[config.mk]
export PLATFORM = ihp-sg13g2
export DESIGN_NAME = float18_to_float32_pair
export DESIGN_NICKNAME = d
export VERILOG_FILES = /design/src/rtl/float_fmt_pkg.sv /design/src/rtl/f18_to_f32_lane.sv /design/src/rtl/float18_to_float32_pair.sv
export SDC_FILE = /design/constraint.sdc
export NUM_CORES = 1
export LEC_CHECK = 0
export BUFFER_PORTS_ARGS = -buffer_cell sg13g2_buf_2
export CORE_ASPECT_RATIO = 0.8
export CORE_MARGIN = 35
export CORE_UTILIZATION = 55
export CTS_CLUSTER_SIZE = 5
export DETAILED_ROUTE_END_ITERATION = 6
export GPL_TIMING_DRIVEN = 0
export PLACE_DENSITY = 0.84
export RECOVER_POWER = 100
export REMOVE_ABC_BUFFERS = 1
export SETUP_SLACK_MARGIN = 0.3
export SYNTH_ARGS = -nofsm -noshare
export SYNTH_HDL_FRONTEND = slang
export SYNTH_SLANG_ARGS = --single-unit
[constraint.sdc]
create_clock -name clk -period 1.09 [get_ports clk]
set_clock_uncertainty 0.05 [all_clocks]
set_input_delay 0.0545 -clock clk [delete_from_list [all_inputs] [get_ports clk]]
set_output_delay 0.0545 -clock clk [all_outputs]
set_load 0.005 [all_outputs]
[src/rtl/float_fmt_pkg.sv]
// Shared float format constants and helpers for the float18 <-> float32 path.
// float18 = {sign, exp[5:0] bias 31, mant[10:0]}; float32 = IEEE-754 single.
package float_fmt_pkg;

  localparam int F18_EXP_W = 6;
  localparam int F18_MAN_W = 11;
  localparam int F18_BIAS  = 31;
  localparam int F32_EXP_W = 8;
  localparam int F32_MAN_W = 23;
  localparam int F32_BIAS  = 127;
  // Exponent offset between the two formats (127 - 31).
  localparam int REBIAS    = F32_BIAS - F18_BIAS;

  // Per-lane classification carried from S1 to S2.
  typedef enum logic [2:0] {
    CLS_ZERO   = 3'd0,
    CLS_DENORM = 3'd1,
    CLS_NORMAL = 3'd2,
    CLS_INF    = 3'd3,
    CLS_NAN    = 3'd4
  } lane_class_t;

  // Classify a float18 by its exponent and mantissa fields.
  function automatic lane_class_t classify_f18(input logic [F18_EXP_W-1:0] e,
                                               input logic [F18_MAN_W-1:0] m);
    lane_class_t c;
    if (e == '0)
      c = (m == '0) ? CLS_ZERO : CLS_DENORM;
    else if (e == '1)
      c = (m == '0) ? CLS_INF : CLS_NAN;
    else
      c = CLS_NORMAL;
    return c;
  endfunction

  // Leading-zero count of an 11-bit mantissa; returns 11 for an all-zero input.
  function automatic logic [3:0] lzc11(input logic [F18_MAN_W-1:0] m);
    logic [3:0] n;
    n = 4'd11;
    // Scanning upward, the highest set bit is the last one to write n.
    for (int i = 0; i < F18_MAN_W; i++) begin
      if (m[i]) n = 4'(F18_MAN_W - 1 - i);
    end
    return n;
  endfunction

endpackage

[src/rtl/f18_to_f32_lane.sv]
// Single-lane float18 -> float32 converter, 3 register stages, all advancing on en.
// S1: register + classify. S2: exponent rebias / denormal normalisation. S3: pack.
// FLOAT18_DENORM_EN: when defined, denormals are normalised exactly; when undefined
// they flush to signed zero and S2 carries no LZC/shift logic.
module f18_to_f32_lane
  import float_fmt_pkg::*;
(
  input  logic        clk,
  input  logic        rst_n,
  input  logic        en,
  input  logic [17:0] din,
  output logic [31:0] dout
);

  logic                 s1_sign_reg;
  logic [F18_EXP_W-1:0] s1_exp_reg;
  logic [F18_MAN_W-1:0] s1_man_reg;
  lane_class_t          s1_cls_reg;

  logic                 s2_sign_reg;
  logic [F32_EXP_W-1:0] s2_exp_reg;
  logic [F18_MAN_W-1:0] s2_man_reg;

  logic [F32_EXP_W-1:0] s2_exp_next;
  logic [F18_MAN_W-1:0] s2_man_next;

  // S1: capture the raw fields and classify the incoming value.
  always_ff @(posedge clk or negedge rst_n) begin
    if (!rst_n) begin
      s1_sign_reg <= 1'b0;
      s1_exp_reg  <= '0;
      s1_man_reg  <= '0;
      s1_cls_reg  <= CLS_ZERO;
    end else if (en) begin
      s1_sign_reg <= din[17];
      s1_exp_reg  <= din[16:11];
      s1_man_reg  <= din[10:0];
      s1_cls_reg  <= classify_f18(din[16:11], din[10:0]);
    end
  end

`ifdef FLOAT18_DENORM_EN
  logic [3:0] s2_lz;
  assign s2_lz = lzc11(s1_man_reg);
`endif

  // S2 datapath: build the float32 exponent and the top 11 mantissa bits per class.
  always_comb begin
    s2_exp_next = '0;
    s2_man_next = '0;
    unique case (s1_cls_reg)
      CLS_NORMAL: begin
        s2_exp_next = {2'b00, s1_exp_reg} + 8'(REBIAS);
        s2_man_next = s1_man_reg;
      end
      CLS_DENORM: begin
`ifdef FLOAT18_DENORM_EN
        // Shift the leading one out into the hidden bit; the value stays exact.
        s2_exp_next = 8'(REBIAS) - {4'b0000, s2_lz};
        s2_man_next = s1_man_reg << (s2_lz + 4'd1);
`else
        // Flush to signed zero: exponent and mantissa stay at their zero defaults.
        s2_exp_next = '0;
        s2_man_next = '0;
`endif
      end
      CLS_INF: begin
        s2_exp_next = '1;
        s2_man_next = '0;
      end
      CLS_NAN: begin
        // Force the quiet bit, keep the remaining payload bits.
        s2_exp_next = '1;
        s2_man_next = {1'b1, s1_man_reg[9:0]};
      end
      default: begin
        s2_exp_next = '0;
        s2_man_next = '0;
      end
    endcase
  end

  // S2: register the converted fields.
  always_ff @(posedge clk or negedge rst_n) begin
    if (!rst_n) begin
      s2_sign_reg <= 1'b0;
      s2_exp_reg  <= '0;
      s2_man_reg  <= '0;
    end else if (en) begin
      s2_sign_reg <= s1_sign_reg;
      s2_exp_reg  <= s2_exp_next;
      s2_man_reg  <= s2_man_next;
    end
  end

  // S3: pack into the output word; low mantissa bits are always zero.
  always_ff @(posedge clk or negedge rst_n) begin
    if (!rst_n) begin
      dout <= '0;
    end else if (en) begin
      dout <= {s2_sign_reg, s2_exp_reg, s2_man_reg, 12'b0};
    end
  end

endmodule

[src/rtl/float18_to_float32_pair.sv]
// Complex float18 pair -> two IEEE-754 singles, fixed 3-cycle latency, valid/ready.
// The whole pipeline shares one enable, so a stalled output freezes every stage.
// FLOAT18_DENORM_EN selects exact denormal handling (see f18_to_f32_lane).
module float18_to_float32_pair
  import float_fmt_pkg::*;
#(
  parameter int PIPE_STAGES = 3
) (
  input  logic        clk,
  input  logic        rst_n,
  input  logic [35:0] din,
  input  logic        din_valid,
  output logic        din_ready,
  output logic [31:0] re,
  output logic [31:0] im,
  output logic        rdy,
  input  logic        dout_ready
);

  logic                   en;
  logic [PIPE_STAGES-1:0] vld_reg;
  logic [31:0]            lane_out [2];

  // Advance whenever the output slot is empty or being consumed.
  assign en        = !rdy || dout_ready;
  assign din_ready = en;
  assign rdy       = vld_reg[PIPE_STAGES-1];

  // Stage valid shift register, aligned with the lane data stages.
  always_ff @(posedge clk or negedge rst_n) begin
    if (!rst_n) begin
      vld_reg <= '0;
    end else if (en) begin
      vld_reg <= {vld_reg[PIPE_STAGES-2:0], din_valid};
    end
  end

  // Lane 0 converts the imaginary half, lane 1 the real half.
  for (genvar gi = 0; gi < 2; gi++) begin : g_lane
    f18_to_f32_lane u_lane (
      .clk   (clk),
      .rst_n (rst_n),
      .en    (en),
      .din   (din[gi*18 +: 18]),
      .dout  (lane_out[gi])
    );
  end

  assign im = lane_out[0];
  assign re = lane_out[1];

endmodule

==> results of run 1 <==
==> power breakdown <==
part	switching, mW	internal [mW]	total (mW)
sequential	0.513	7.75	8.26
clock	1.80	4.36	6.16
combinational	1.18	2.11	3.28
total	3.49	14.2	17.7
==> final timing paths <==
| kind | slack (ns) | endpoint | startpoint |
|---|---|---|---|
| max | -0.24 | g_lane[1].u_lane.s1_exp_reg[0]$_DFFE_PN0P_ | vld_reg[2]$_DFFE_PN0P_ |
| min | 0.03 | g_lane[1].u_lane.s1_cls_reg[1]$_DFFE_PN0P_ | din[32] |
| max reg2reg | -0.24 | g_lane[1].u_lane.s1_exp_reg[0]$_DFFE_PN0P_ | vld_reg[2]$_DFFE_PN0P_ |
| min reg2reg | 0.23 | vld_reg[2]$_DFFE_PN0P_ | vld_reg[1]$_DFFE_PN0P_ |
| min in group asynchronous | 0.09 | g_lane[1].u_lane.s2_sign_reg$_DFFE_PN0P_ | rst_n |
| max in group asynchronous | 0.33 | g_lane[0].u_lane.s1_exp_reg[1]$_DFFE_PN0P_ | rst_n |
==> what timing repair did <==
item,4_1_cts,5_1_grt
endpoints found under the setup margin,122,131
hold buffers,38,0
pin swaps,9,17
setup buffers,16,11
resized for setup,118,39
hold endpoints to repair,42,0
==> stage by stage <==
step / worst slack (ns) / hold WS, ns
6_report: -0.2417 / 0.02808
5_1_grt: -0.2895 / 0.02244
4_1_cts: -0.1978 / -0.001372
3_5_place_dp: -1.083 / 0.2007
3_3_place_gp: -2.251 / 0.1950
2_1_floorplan: -1.466 / 0.1015
==> logic make-up (layout without fill, tap and decap cells) <==
| group | count (synthesis) | after routing |
|---|---|---|
| DFF | 121 | 121 |
| muxes | 84 | 84 |
| and+or+nand+nor | 80 | 80 |
| AOI/OAI and AO/OA | 58 | 58 |
| buffers and inverters | 46 | 256 |
| other | 1 | 24 |
==> cell usage in the layout (no fill, tap or decap) <==
cell type,Yosys,layout
buf_1,27,48
nand2b_1,3,3
o21ai_1,30,30
nor2_2,2,2
dfrbpq_2,0,7
mux2_2,2,2
nand4_1,2,2
nor2b_1,14,13
inv_1,2,9
nor3_1,6,4
mux2_1,82,82
nand3_1,4,4
dlygate4sd3_1,0,38
dfrbpq_1,121,114
nor4_2,4,4
or4_1,2,2
buf_16,0,42
nand2_2,0,6
nand2_1,16,10
buf_2,12,67
tielo,1,24
a21oi_1,6,6
and2_1,20,20
nor2_1,2,2
inv_8,0,1
nor3_2,0,2
a21o_1,22,22
buf_8,1,51
nor2b_2,5,6
==> critical path: cells and delay by family (launching register included) <==
kind                   cells  cell delay, ns
DFF                        1            0.18
and+or+nand+nor            1            0.09
muxes                      1            0.17
buffers and inverters     10            0.73
==> cell type report <==
type | instances | share of cell area
Inverter | 3 | 0.002101
Timing Repair Buffer | 197 | 0.2301
Clock buffer | 49 | 0.1088
Clock inverter | 7 | 0.002757
Sequential cell | 121 | 0.4298
Multi-Input combinational cell | 222 | 0.2137
Tie cell | 24 | 0.01260
==> routing by layer <==
metal | routed length, um | share of wire | vias to the layer above | track usage
Metal4 | 740 | 0.031 | 0 | 0.001427
Metal2 | 14070 | 0.59 | 1909 | 0.2101
Metal3 | 9177 | 0.38 | 111 | 0.1062
Metal5 | 0 | 0 | - | 0
Metal1 | - | - | 1876 | -
==> key figures, run 1 <==
Run status
  – Outcome: finished, violations left
  – Violated checks: fanout limit, setup timing

Clock tree
  – CTS tree: done
  – Cts bufs inserted: 49
  – Root buf cell: buf_8
  – CTS Buffer Depth: 3
  – Worst skew pair latency: about 0.37 ns
  – CTS sink count: around 120
  – Reg clk slew, reported paths: 0.03 ns
  – # H-tree levels: 5

Pwr
  – Pwr dens: 1282 mW/mm^2
  – Final total power: about 18 mW
  – LEAKAGE: 311.9 nW
  – Max VDD drop: about 19000 uV

Layout
  – Fraction of layout cells with a size suffix above 1: 0.3050
  – Multi-input logic area: around 0.0030 sq mm
  – Post-Layout Cell Count: just over 600
  – Fin area: ~0.014 sq mm
  – Largest register FFs: 38
  – # diodes: 0
  – Fin util: 0.8726
  – # nets final: 658
  – Area Growth Syn to Fin: 49.53%
  – # fillers: about 380
  – Reg area: slightly below 0.006 sq mm

Detailed routing
  – DR vias/cell: around 6.3
  – Via Count: between 3000 and 4000
  – First-pass iteration count of the detailed router: 4
  – Antenna Violating Nets Remaining: 0
  – 1st-iter DRT viols: about 280
  – Residual DRC count: 0
  – Drt wl/cell: between 30 and 40 um
  – Drt total wl: 23990 um

STA
  – Period utilization: 1.222
  – Final setup vio count: 100
  – Peak Freq: 750.9 MHz
  – Max-fanout violation count: 1
  – Final Slew Violations: 0
  – Tmin final: 1.332 ns
  – Setup WS post-layout: -0.2417 ns
  – Tightest Pin Transition: ~0.28 ns
  – Final Hold Fails: 0
  – Slew margin rel.: 0.8901
  – RSZ-0062 raised after global routing: yes
  – Fin Setup TNS: -13.50 ns

Floorplan
  – # rows: 29
  – Die ar.: 0.03997 sq mm
  – Die height: 185.9 um
  – I/O pin count: roughly 110
  – N_taps: 0
  – Initial Util: 0.5836
  – Chip Width: roughly 210 um
  – Core ar.: approximately 0.016 sq mm

Setup path
  – Crit path arrival time: ~1.5 ns
  – R2r worst-path depth: 12
  – Req. time, crit path: between 1 and 1.5 ns
  – Critical Path Source Type: flop
  – CP Capture Type: flop
  – CP max FO: 8
  – CP Cell Sequence: nor2b_2 > buf_8 > buf_16 > buf_16 > buf_16 > inv_8 > buf_16 > buf_16 > buf_1 > buf_16 > buf_16 > mux2_1
  – Crit path kind: flop to flop
  – Crit path largest cell delay: approximately 0.18 ns
  – Most used cell, CP: buf_16
  – CP max stage cell: dfrbpq_1

Logic synthesis
  – Post-synthesis sequential area ratio: 0.6413
  – Cells after Synth: around 400
  – Post-synthesis mux area share: 0.1653
  – Post-synthesis simple-gate area fraction: 0.08441
  – Most frequent cell after synthesis: dfrbpq_1
  – Largest family of logic cells by synthesized area: multiplexers
  – Main synth FF type: dfrbpq_1
  – Synth cell types: 25
  – Syn Area/Cell: ~24 sq um
  – Post-synthesis xor/xnor area fraction: 0
  – Netlist Area Pre-Place: 0.009243 sq mm
  – Cell taking the most area after synthesis: dfrbpq_1
  – Synth warn: 1
  – Yosys top cell area share: 0.6413
  – Compound-Gate Fraction of Synth Area: 0.06557
  – Synth Register Bits: ~120
  – Post-synth top cells: dfrbpq_1 (121), mux2_1 (82), o21ai_1 (30)
  – Synth area leaders: dfrbpq_1 (64%), mux2_1 (16%), a21o_1 (3.0%)

Worst hold path
  – Worst hold-check path type: input pin to flop
  – Hold Crit Depth: 5

Place
  – Placer Congestion: around 0.53
  – Area of placed instances: ~0.01 sq mm
  – Dpl hpwl: between 10000 and 15000 um
  – Placed cells: between 500 and 600
  – PortBufs: around 80

Global route
  – Initial antenna violation count: 0
  – Vias in the first global route: 4111
  – Remaining Overflow, GRT: 0
  – Largest net degree at the start of global routing: 17
  – GR Util All Layers: 0.07658
  – Global-route wire length before repair: 33470 um

Flow run
  – Max-cap violations: 0
No activity file was read; power rests on OpenSTA's default activity.
==> run 2, diff against run 1 <==
==> constraint.sdc (replaced) <==
create_clock -name clk -period 1.09 [get_ports clk]
set_clock_uncertainty 0.05 [all_clocks]
set_input_delay 0.109 -clock clk [delete_from_list [all_inputs] [get_ports clk]]
set_output_delay 0.109 -clock clk [all_outputs]
set_load 0.005 [all_outputs]
==> key figures, run 2 (synthesized netlist as in run 1, its figures left out) <==
Run status
  – Outcome: finished, violations left (unchanged)
  – Violated checks: fanout limit, setup timing (unchanged)

Pwr
  – LEAKAGE: 287.5 nW (was 311.9 nW)
  – Final total power: 18.78 mW (was 17.71 mW)
  – Pwr dens: 1301 mW/mm^2 (was 1282 mW/mm^2)
  – Max VDD drop: 20800 uV (was 18790 uV)

Clock tree
  – CTS Buffer Depth: 3 (unchanged)
  – Worst skew pair latency: 0.37 ns (about the same)
  – Cts bufs inserted: 49 (unchanged)
  – Reg clk slew, reported paths: 0.03 ns (about the same)
  – CTS tree: done (unchanged)
  – CTS sink count: 121 (unchanged)
  – # H-tree levels: 5 (unchanged)
  – Root buf cell: buf_8 (unchanged)

Global route
  – Vias in the first global route: 4106 (was 4111)
  – Global-route wire length before repair: 33790 um (was 33470 um)
  – Initial antenna violation count: 0 (unchanged)
  – Remaining Overflow, GRT: 0 (unchanged)
  – Largest net degree at the start of global routing: 17 (unchanged)
  – GR Util All Layers: 0.07663 (was 0.07658)

Setup path
  – Buf/Inv on CP: 9 (was 10)
  – CP Cell Sequence: nor2b_2 > buf_8 > buf_16 > buf_16 > buf_16 > inv_8 > buf_8 > buf_16 > buf_16 > o21ai_1 > nor2_2 > buf_8 > a21o_1 (was nor2b_2 > buf_8 > buf_16 > buf_16 > buf_16 > inv_8 > buf_16 > buf_16 > buf_1 > buf_16 > buf_16 > mux2_1)
  – R2r worst-path depth: 13 (was 12)
  – CP Capture Type: flop (unchanged)
  – Worst R2R End: g_lane[1].u_lane.s2_man_reg[7]$_DFFE_PN0P_ (was g_lane[1].u_lane.s1_exp_reg[0]$_DFFE_PN0P_)
  – Crit path arrival time: 1.56 ns (was 1.53 ns)
  – CP startpoint: vld_reg[2]$_DFFE_PN0P_ (unchanged)
  – Critical Path Source Type: flop (unchanged)
  – Req. time, crit path: 1.27 ns (was 1.29 ns)
  – CP max stage cell: dfrbpq_1 (unchanged)
  – Crit path kind: flop to flop (unchanged)
  – Delay-heaviest family, CP: buffers and inverters (unchanged)
  – Worst setup endpoint: g_lane[1].u_lane.s2_man_reg[7]$_DFFE_PN0P_ (was g_lane[1].u_lane.s1_exp_reg[0]$_DFFE_PN0P_)
  – Most used cell, CP: buf_16 (unchanged)
  – CP Depth: 13 (was 12)
  – Crit path largest cell delay: 0.17 ns (was 0.18 ns)
  – R2r setup slk: -0.29 ns (was -0.24 ns)
  – CP max FO: 8 (unchanged)
  – Critical R2R Launch: vld_reg[2]$_DFFE_PN0P_ (unchanged)

Place
  – Dpl hpwl: 14050 um (unchanged)
  – Area of placed instances: 0.01014 sq mm (unchanged)
  – Placer Congestion: 0.5250 (unchanged)
  – PortBufs: 81 (unchanged)

STA
  – Tmin final: 1.379 ns (was 1.332 ns)
  – Period utilization: 1.265 (was 1.222)
  – Worst-case hold slack: 0.1108 ns (was 0.02808 ns)
  – Final setup vio count: 92 (was 100)
  – Slew margin rel.: 0.8829 (was 0.8901)
  – Max-fanout violation count: 1 (unchanged)
  – Final Hold Fails: 0 (unchanged)
  – Tightest Pin Transition: 0.2935 ns (was 0.2757 ns)
  – Final Slew Violations: 0 (unchanged)
  – Setup WS post-layout: -0.2893 ns (was -0.2417 ns)
  – Peak Freq: 725.0 MHz (was 750.9 MHz)
  – RSZ-0062 raised after global routing: yes (unchanged)

Layout
  – Commonest non-fill, non-tap cells in the layout: dfrbpq_1 (104), mux2_1 (81), buf_8 (78) (was dfrbpq_1 (114), mux2_1 (82), buf_2 (67))
  – Commonest non-fill, non-tap cell in the layout: dfrbpq_1 (unchanged)
  – # fillers: 342 (was 384)
  – Fin area: 0.01443 sq mm (was 0.01382 sq mm)
  – # nets final: 693 (was 658)
  – # diodes: 0 (unchanged)
  – Fin util: 0.9113 (was 0.8726)
  – Fraction of layout cells with a size suffix above 1: 0.3252 (was 0.3050)
  – Largest register FFs: 38 (unchanged)
  – Area Growth Syn to Fin: 56.16% (was 49.53%)

Floorplan
  – Core ar.: 0.01584 sq mm (unchanged)
  – Initial Util: 0.5836 (unchanged)
  – Die height: 185.9 um (unchanged)
  – # rows: 29 (unchanged)
  – N_taps: 0 (unchanged)
  – Die ar.: 0.03997 sq mm (unchanged)
  – I/O pin count: 106 (unchanged)
  – Chip Width: 214.9 um (unchanged)

Flow run
  – Max-cap violations: 0 (unchanged)

Detailed routing
  – Drt total wl: 26970 um (was 23990 um)
  – First-pass iteration count of the detailed router: 4 (unchanged)
  – Antenna Violating Nets Remaining: 0 (unchanged)
  – DR vias/cell: 6.536 (was 6.254)
  – Via Count: 4301 (was 3896)
  – Drt wl/cell: 40.99 um (was 38.50 um)
  – 1st-iter DRT viols: 285 (was 279)
  – Residual DRC count: 0 (unchanged)

Worst hold path
  – Worst hold-check path type: input pin to flop (unchanged)
==> run 2: changes by cell type in the layout (fill, tap and decap cells not counted), sizes merged <==
cell / delta
dlygate4sd3: -1
buf: +36
==> run 2: per-stage QoR <==
step | instances | setup TNS [ns] | setup slack, ns
2_1_floorplan | 370 | -133.74 | -1.466
3_3_place_gp | 451 | -292.74 | -2.251
3_5_place_dp | 502 | -55.75 | -1.083
4_1_cts | 615 | -8.294 | -0.2521
5_1_grt | 658 | -19.80 | -0.3316
6_report | 658 | -15.25 | -0.2893
==> run 2: worst reg2reg max path, stage by stage, from the launching register on <==
cell and delay, ns:
dfrbpq_1 0.17, nor2b_2 0.09, buf_8 0.08, buf_16 0.07, buf_16 0.07, buf_16 0.07, inv_8 0.03, buf_8 0.07
buf_16 0.06, buf_16 0.06, o21ai_1 0.07, nor2_2 0.13, buf_8 0.12, a21o_1 0.12
==> run 2: layout make-up <==
cell class,count,area [sq um],share of cell area
Clock buffer,49,1504,0.1042
Clock inverter,7,38.10,0.002640
Inverter,3,29.03,0.002011
Multi-Input combinational cell,222,2956,0.2048
Sequential cell,121,5958,0.4128
Tie cell,24,174.2,0.01207
Timing Repair Buffer,232,3774,0.2615
==> run 2: repair_timing <==
item	in CTS	in global routing
setup buffers	20	43
setup endpoints to repair	163	163
hold endpoints to repair	39	0
resized for setup	141	61
hold buffers	37	0
pin swaps	17	8
==> run 2: worst min path at each step <==
stage               slack (ns)  cells after the start                                        from                                          to
floorplan                 0.16                      0                                       rst_n       g_lane[0].u_lane.dout[12]$_DFFE_PN0P_
global placement          0.22                      1                      vld_reg[1]$_DFFE_PN0P_                      vld_reg[2]$_DFFE_PN0P_
detailed placement        0.23                      2  g_lane[0].u_lane.s2_exp_reg[7]$_DFFE_PN0P_  g_lane[0].u_lane.s2_exp_reg[7]$_DFFE_PN0P_
CTS                       0.05                      2                                       rst_n  g_lane[1].u_lane.s2_man_reg[6]$_DFFE_PN0P_
global route              0.11                      5                                     din[32]  g_lane[1].u_lane.s1_cls_reg[1]$_DFFE_PN0P_
finish                    0.11                      5                                     din[12]  g_lane[0].u_lane.s1_cls_reg[1]$_DFFE_PN0P_
==> run 2: routing by layer <==
layer / wire, um / GRT usage / share of wire
Metal3: 9751 / 0.1073 / 0.36
Metal5: 24 / 0 / 0.00089
Metal2: 15790 / 0.2076 / 0.59
Metal4: 1402 / 0.002745 / 0.052
==> run 2: where the power goes <==
part	switching (mW)	internal, mW	total [mW]
logic	1.38	2.76	4.14
registers	0.633	7.78	8.42
clock network	1.86	4.36	6.23
==> run 3, diff against run 2 <==
--- a/config.mk
+++ b/config.mk
@@ -7,4 +7,5 @@
 export LEC_CHECK = 0
 export BUFFER_PORTS_ARGS = -buffer_cell sg13g2_buf_2
+export CAP_MARGIN = 10
 export CORE_ASPECT_RATIO = 0.8
 export CORE_MARGIN = 35
--- a/constraint.sdc
+++ b/constraint.sdc
@@ -3,3 +3,3 @@
 set_input_delay 0.109 -clock clk [delete_from_list [all_inputs] [get_ports clk]]
 set_output_delay 0.109 -clock clk [all_outputs]
-set_load 0.005 [all_outputs]
+set_load 0.01 [all_outputs]
==> key figures, run 3 (synthesized netlist as in run 1, its figures left out) <==
Run status
  – Outcome: finished, violations left (unchanged)
  – Violated checks: fanout limit, setup timing (unchanged)

Floorplan
  – I/O pin count: 106 (unchanged)
  – Chip Width: 214.9 um (unchanged)
  – N_taps: 0 (unchanged)
  – # rows: 29 (unchanged)
  – Die height: 185.9 um (unchanged)
  – Core ar.: 0.01584 sq mm (unchanged)
  – Initial Util: 0.5836 (unchanged)
  – Die ar.: 0.03997 sq mm (unchanged)

Clock tree
  – # H-tree levels: 5 (unchanged)
  – Reg clk slew, reported paths: 0.02 ns (was 0.03 ns)
  – CTS sink count: 121 (unchanged)
  – Cts bufs inserted: 49 (unchanged)
  – Root buf cell: buf_8 (unchanged)
  – CTS Buffer Depth: 3 (unchanged)
  – CTS tree: done (unchanged)
  – Worst skew pair latency: 0.37 ns (about the same)

Global route
  – Remaining Overflow, GRT: 0 (unchanged)
  – Vias in the first global route: 4269 (was 4106)
  – GR Util All Layers: 0.07969 (was 0.07663)
  – Largest net degree at the start of global routing: 17 (unchanged)
  – Initial antenna violation count: 0 (unchanged)
  – Global-route wire length before repair: 34930 um (was 33790 um)

Pwr
  – Comb power frac: 0.234 (was 0.220)
  – Sw power: 3.925 mW (was 3.875 mW)
  – Flop pwr share: 0.440 (was 0.448)
  – Final total power: 18.90 mW (was 18.78 mW)
  – Max VDD drop: 8439 uV (was 20800 uV)
  – Clk pwr share: 0.326 (was 0.332)
  – Switching share of total power: 0.2077 (was 0.2064)
  – Cell-internal power: 14.97 mW (was 14.90 mW)
  – LEAKAGE: 277.3 nW (was 287.5 nW)
  – Pwr dens: 1289 mW/mm^2 (was 1301 mW/mm^2)

Setup path
  – CP Capture Type: flop (unchanged)
  – Crit path kind: flop to flop (unchanged)
  – Crit path arrival time: 1.56 ns (about the same)
  – R2r worst-path depth: 13 (unchanged)
  – Critical Path Source Type: flop (unchanged)
  – R2r setup slk: -0.28 ns (was -0.29 ns)
  – Critical R2R Launch: vld_reg[2]$_DFFE_PN0P_ (unchanged)
  – CP max FO: 8 (unchanged)
  – Worst R2R End: g_lane[1].u_lane.s2_man_reg[7]$_DFFE_PN0P_ (unchanged)
  – Req. time, crit path: 1.28 ns (was 1.27 ns)

Detailed routing
  – Residual DRC count: 0 (unchanged)
  – Antenna Violating Nets Remaining: 0 (unchanged)
  – Via Count: 4317 (was 4301)
  – First-pass iteration count of the detailed router: 4 (unchanged)
  – 1st-iter DRT viols: 308 (was 285)
  – Drt wl/cell: 39.08 um (was 40.99 um)
  – DR vias/cell: 6.415 (was 6.536)
  – Drt total wl: 26300 um (was 26970 um)

STA
  – Worst-case hold slack: 0.09034 ns (was 0.1108 ns)
  – Final Slew Violations: 0 (unchanged)
  – Slew margin rel.: 0.8900 (was 0.8829)
  – Period utilization: 1.254 (was 1.265)
  – Final setup vio count: 99 (was 92)
  – Peak Freq: 731.5 MHz (was 725.0 MHz)
  – Tmin final: 1.367 ns (was 1.379 ns)
  – Max-fanout violation count: 1 (unchanged)
  – Final Hold Fails: 0 (unchanged)
  – RSZ-0062 raised after global routing: yes (unchanged)
  – Tightest Pin Transition: 0.2758 ns (was 0.2935 ns)
  – Setup WS post-layout: -0.2771 ns (was -0.2893 ns)

Worst hold path
  – Hold Crit Depth: 5 (unchanged)
  – Worst hold-check path type: input pin to flop (unchanged)
  – WHS Endpoint: g_lane[1].u_lane.s1_cls_reg[2]$_DFFE_PN0P_ (was g_lane[0].u_lane.s1_cls_reg[1]$_DFFE_PN0P_)
  – Min-delay src: din[21] (was din[12])

Layout
  – # diodes: 0 (unchanged)
  – Commonest non-fill, non-tap cells in the layout: dfrbpq_1 (120), buf_1 (95), mux2_1 (82) (was dfrbpq_1 (104), mux2_1 (81), buf_8 (78))
  – # nets final: 708 (was 693)
  – Commonest non-fill, non-tap cell in the layout: dfrbpq_1 (unchanged)
  – Largest register FFs: 38 (unchanged)
  – Area Growth Syn to Fin: 58.58% (was 56.16%)
  – Post-Layout Cell Count: 673 (was 658)
  – Fraction of layout cells with a size suffix above 1: 0.2823 (was 0.3252)

Place
  – Place WS: -1.083 ns (unchanged)
  – Placer Congestion: 0.5250 (unchanged)
  – Placed cells: 502 (unchanged)
  – PortBufs: 81 (unchanged)
  – Dpl hpwl: 14050 um (unchanged)

Flow run
  – Max-cap violations: 0 (unchanged)
[run 3: changes by cell type in the layout (fill, tap and decap cells not counted), moves of 4 or more]
| cell | delta |
|---|---|
| buf_8 | -4 |
| dfrbpq_2 | -16 |
| buf_2 | -10 |
| buf_1 | +24 |
| buf_16 | +6 |
| dfrbpq_1 | +16 |
[run 3: cell type report]
cell class              count  area [sq um]
fillers                   334          1181
clock inverters             7         38.10
tie cells                  24         174.2
multi-input cells         222          2961
inverters                   3         29.03
flip-flops and latches    121          5929
clock buffers              49          1504
repair buffers            247          4021
[run 3: worst max-delay path by stage]
stage                                                       to  slack [ns]  cells after the start              startpoint
floorplan           g_lane[0].u_lane.s2_man_reg[0]$_DFFE_PN0P_       -1.50                      5  vld_reg[2]$_DFFE_PN0P_
global placement    g_lane[0].u_lane.s2_man_reg[0]$_DFFE_PN0P_       -2.25                      5  vld_reg[2]$_DFFE_PN0P_
detailed placement       g_lane[0].u_lane.dout[30]$_DFFE_PN0P_       -1.08                     11  vld_reg[2]$_DFFE_PN0P_
CTS                                                  din_ready       -0.25                      9  vld_reg[2]$_DFFE_PN0P_
global route                                         din_ready       -0.33                      9  vld_reg[2]$_DFFE_PN0P_
finish              g_lane[1].u_lane.s2_man_reg[7]$_DFFE_PN0P_       -0.28                     13  vld_reg[2]$_DFFE_PN0P_
[run 3: through the flow]
stage	utilization	area, sq um	TNS (ns)
after floorplan	-	9038	-137.21
after global placement	0.6170	9772	-292.75
after detailed placement	0.6404	10140	-55.75
after CTS	0.8799	13940	-8.942
after global routing	0.9254	14660	-20.01
final	0.9254	14660	-13.93
[run 3: critical path: stages (launching register included)]
cell and delay (ns):
dfrbpq_1 0.18, nor2b_2 0.12, buf_8 0.09, buf_16 0.07, buf_16 0.06, buf_16 0.06, inv_8 0.03, buf_8 0.07
buf_16 0.07, buf_16 0.07, o21ai_1 0.07, nor2_2 0.08, buf_8 0.10, a21o_1 0.12
[run 3: routing by layer]
metal / global-route usage / vias to the layer above / wire length (um)
Metal2: 0.2246 / 2146 / 15500
Metal5: 0 / - / 0
Metal1: - / 1980 / -
Metal3: 0.1055 / 191 / 9599
Metal4: 0.001866 / 0 / 1200
[run 3: repair_timing]
action | in CTS | in global routing
hold buffers | 37 | 0
gates resized for setup | 148 | 61
pin swaps | 22 | 4
setup endpoints to repair | 163 | 163
setup buffers | 50 | 28
hold endpoints to repair | 39 | 0
[run 3: power groups by stage]
stage	logic (mW)	clock network [mW]	registers, mW
finish	4.42	6.16	8.32
CTS	3.73	6.09	8.24
floorplan	1.20	0	8.22
global placement	2.25	0	8.18
global route	4.69	6.43	8.41
detailed placement	2.28	0	8.22
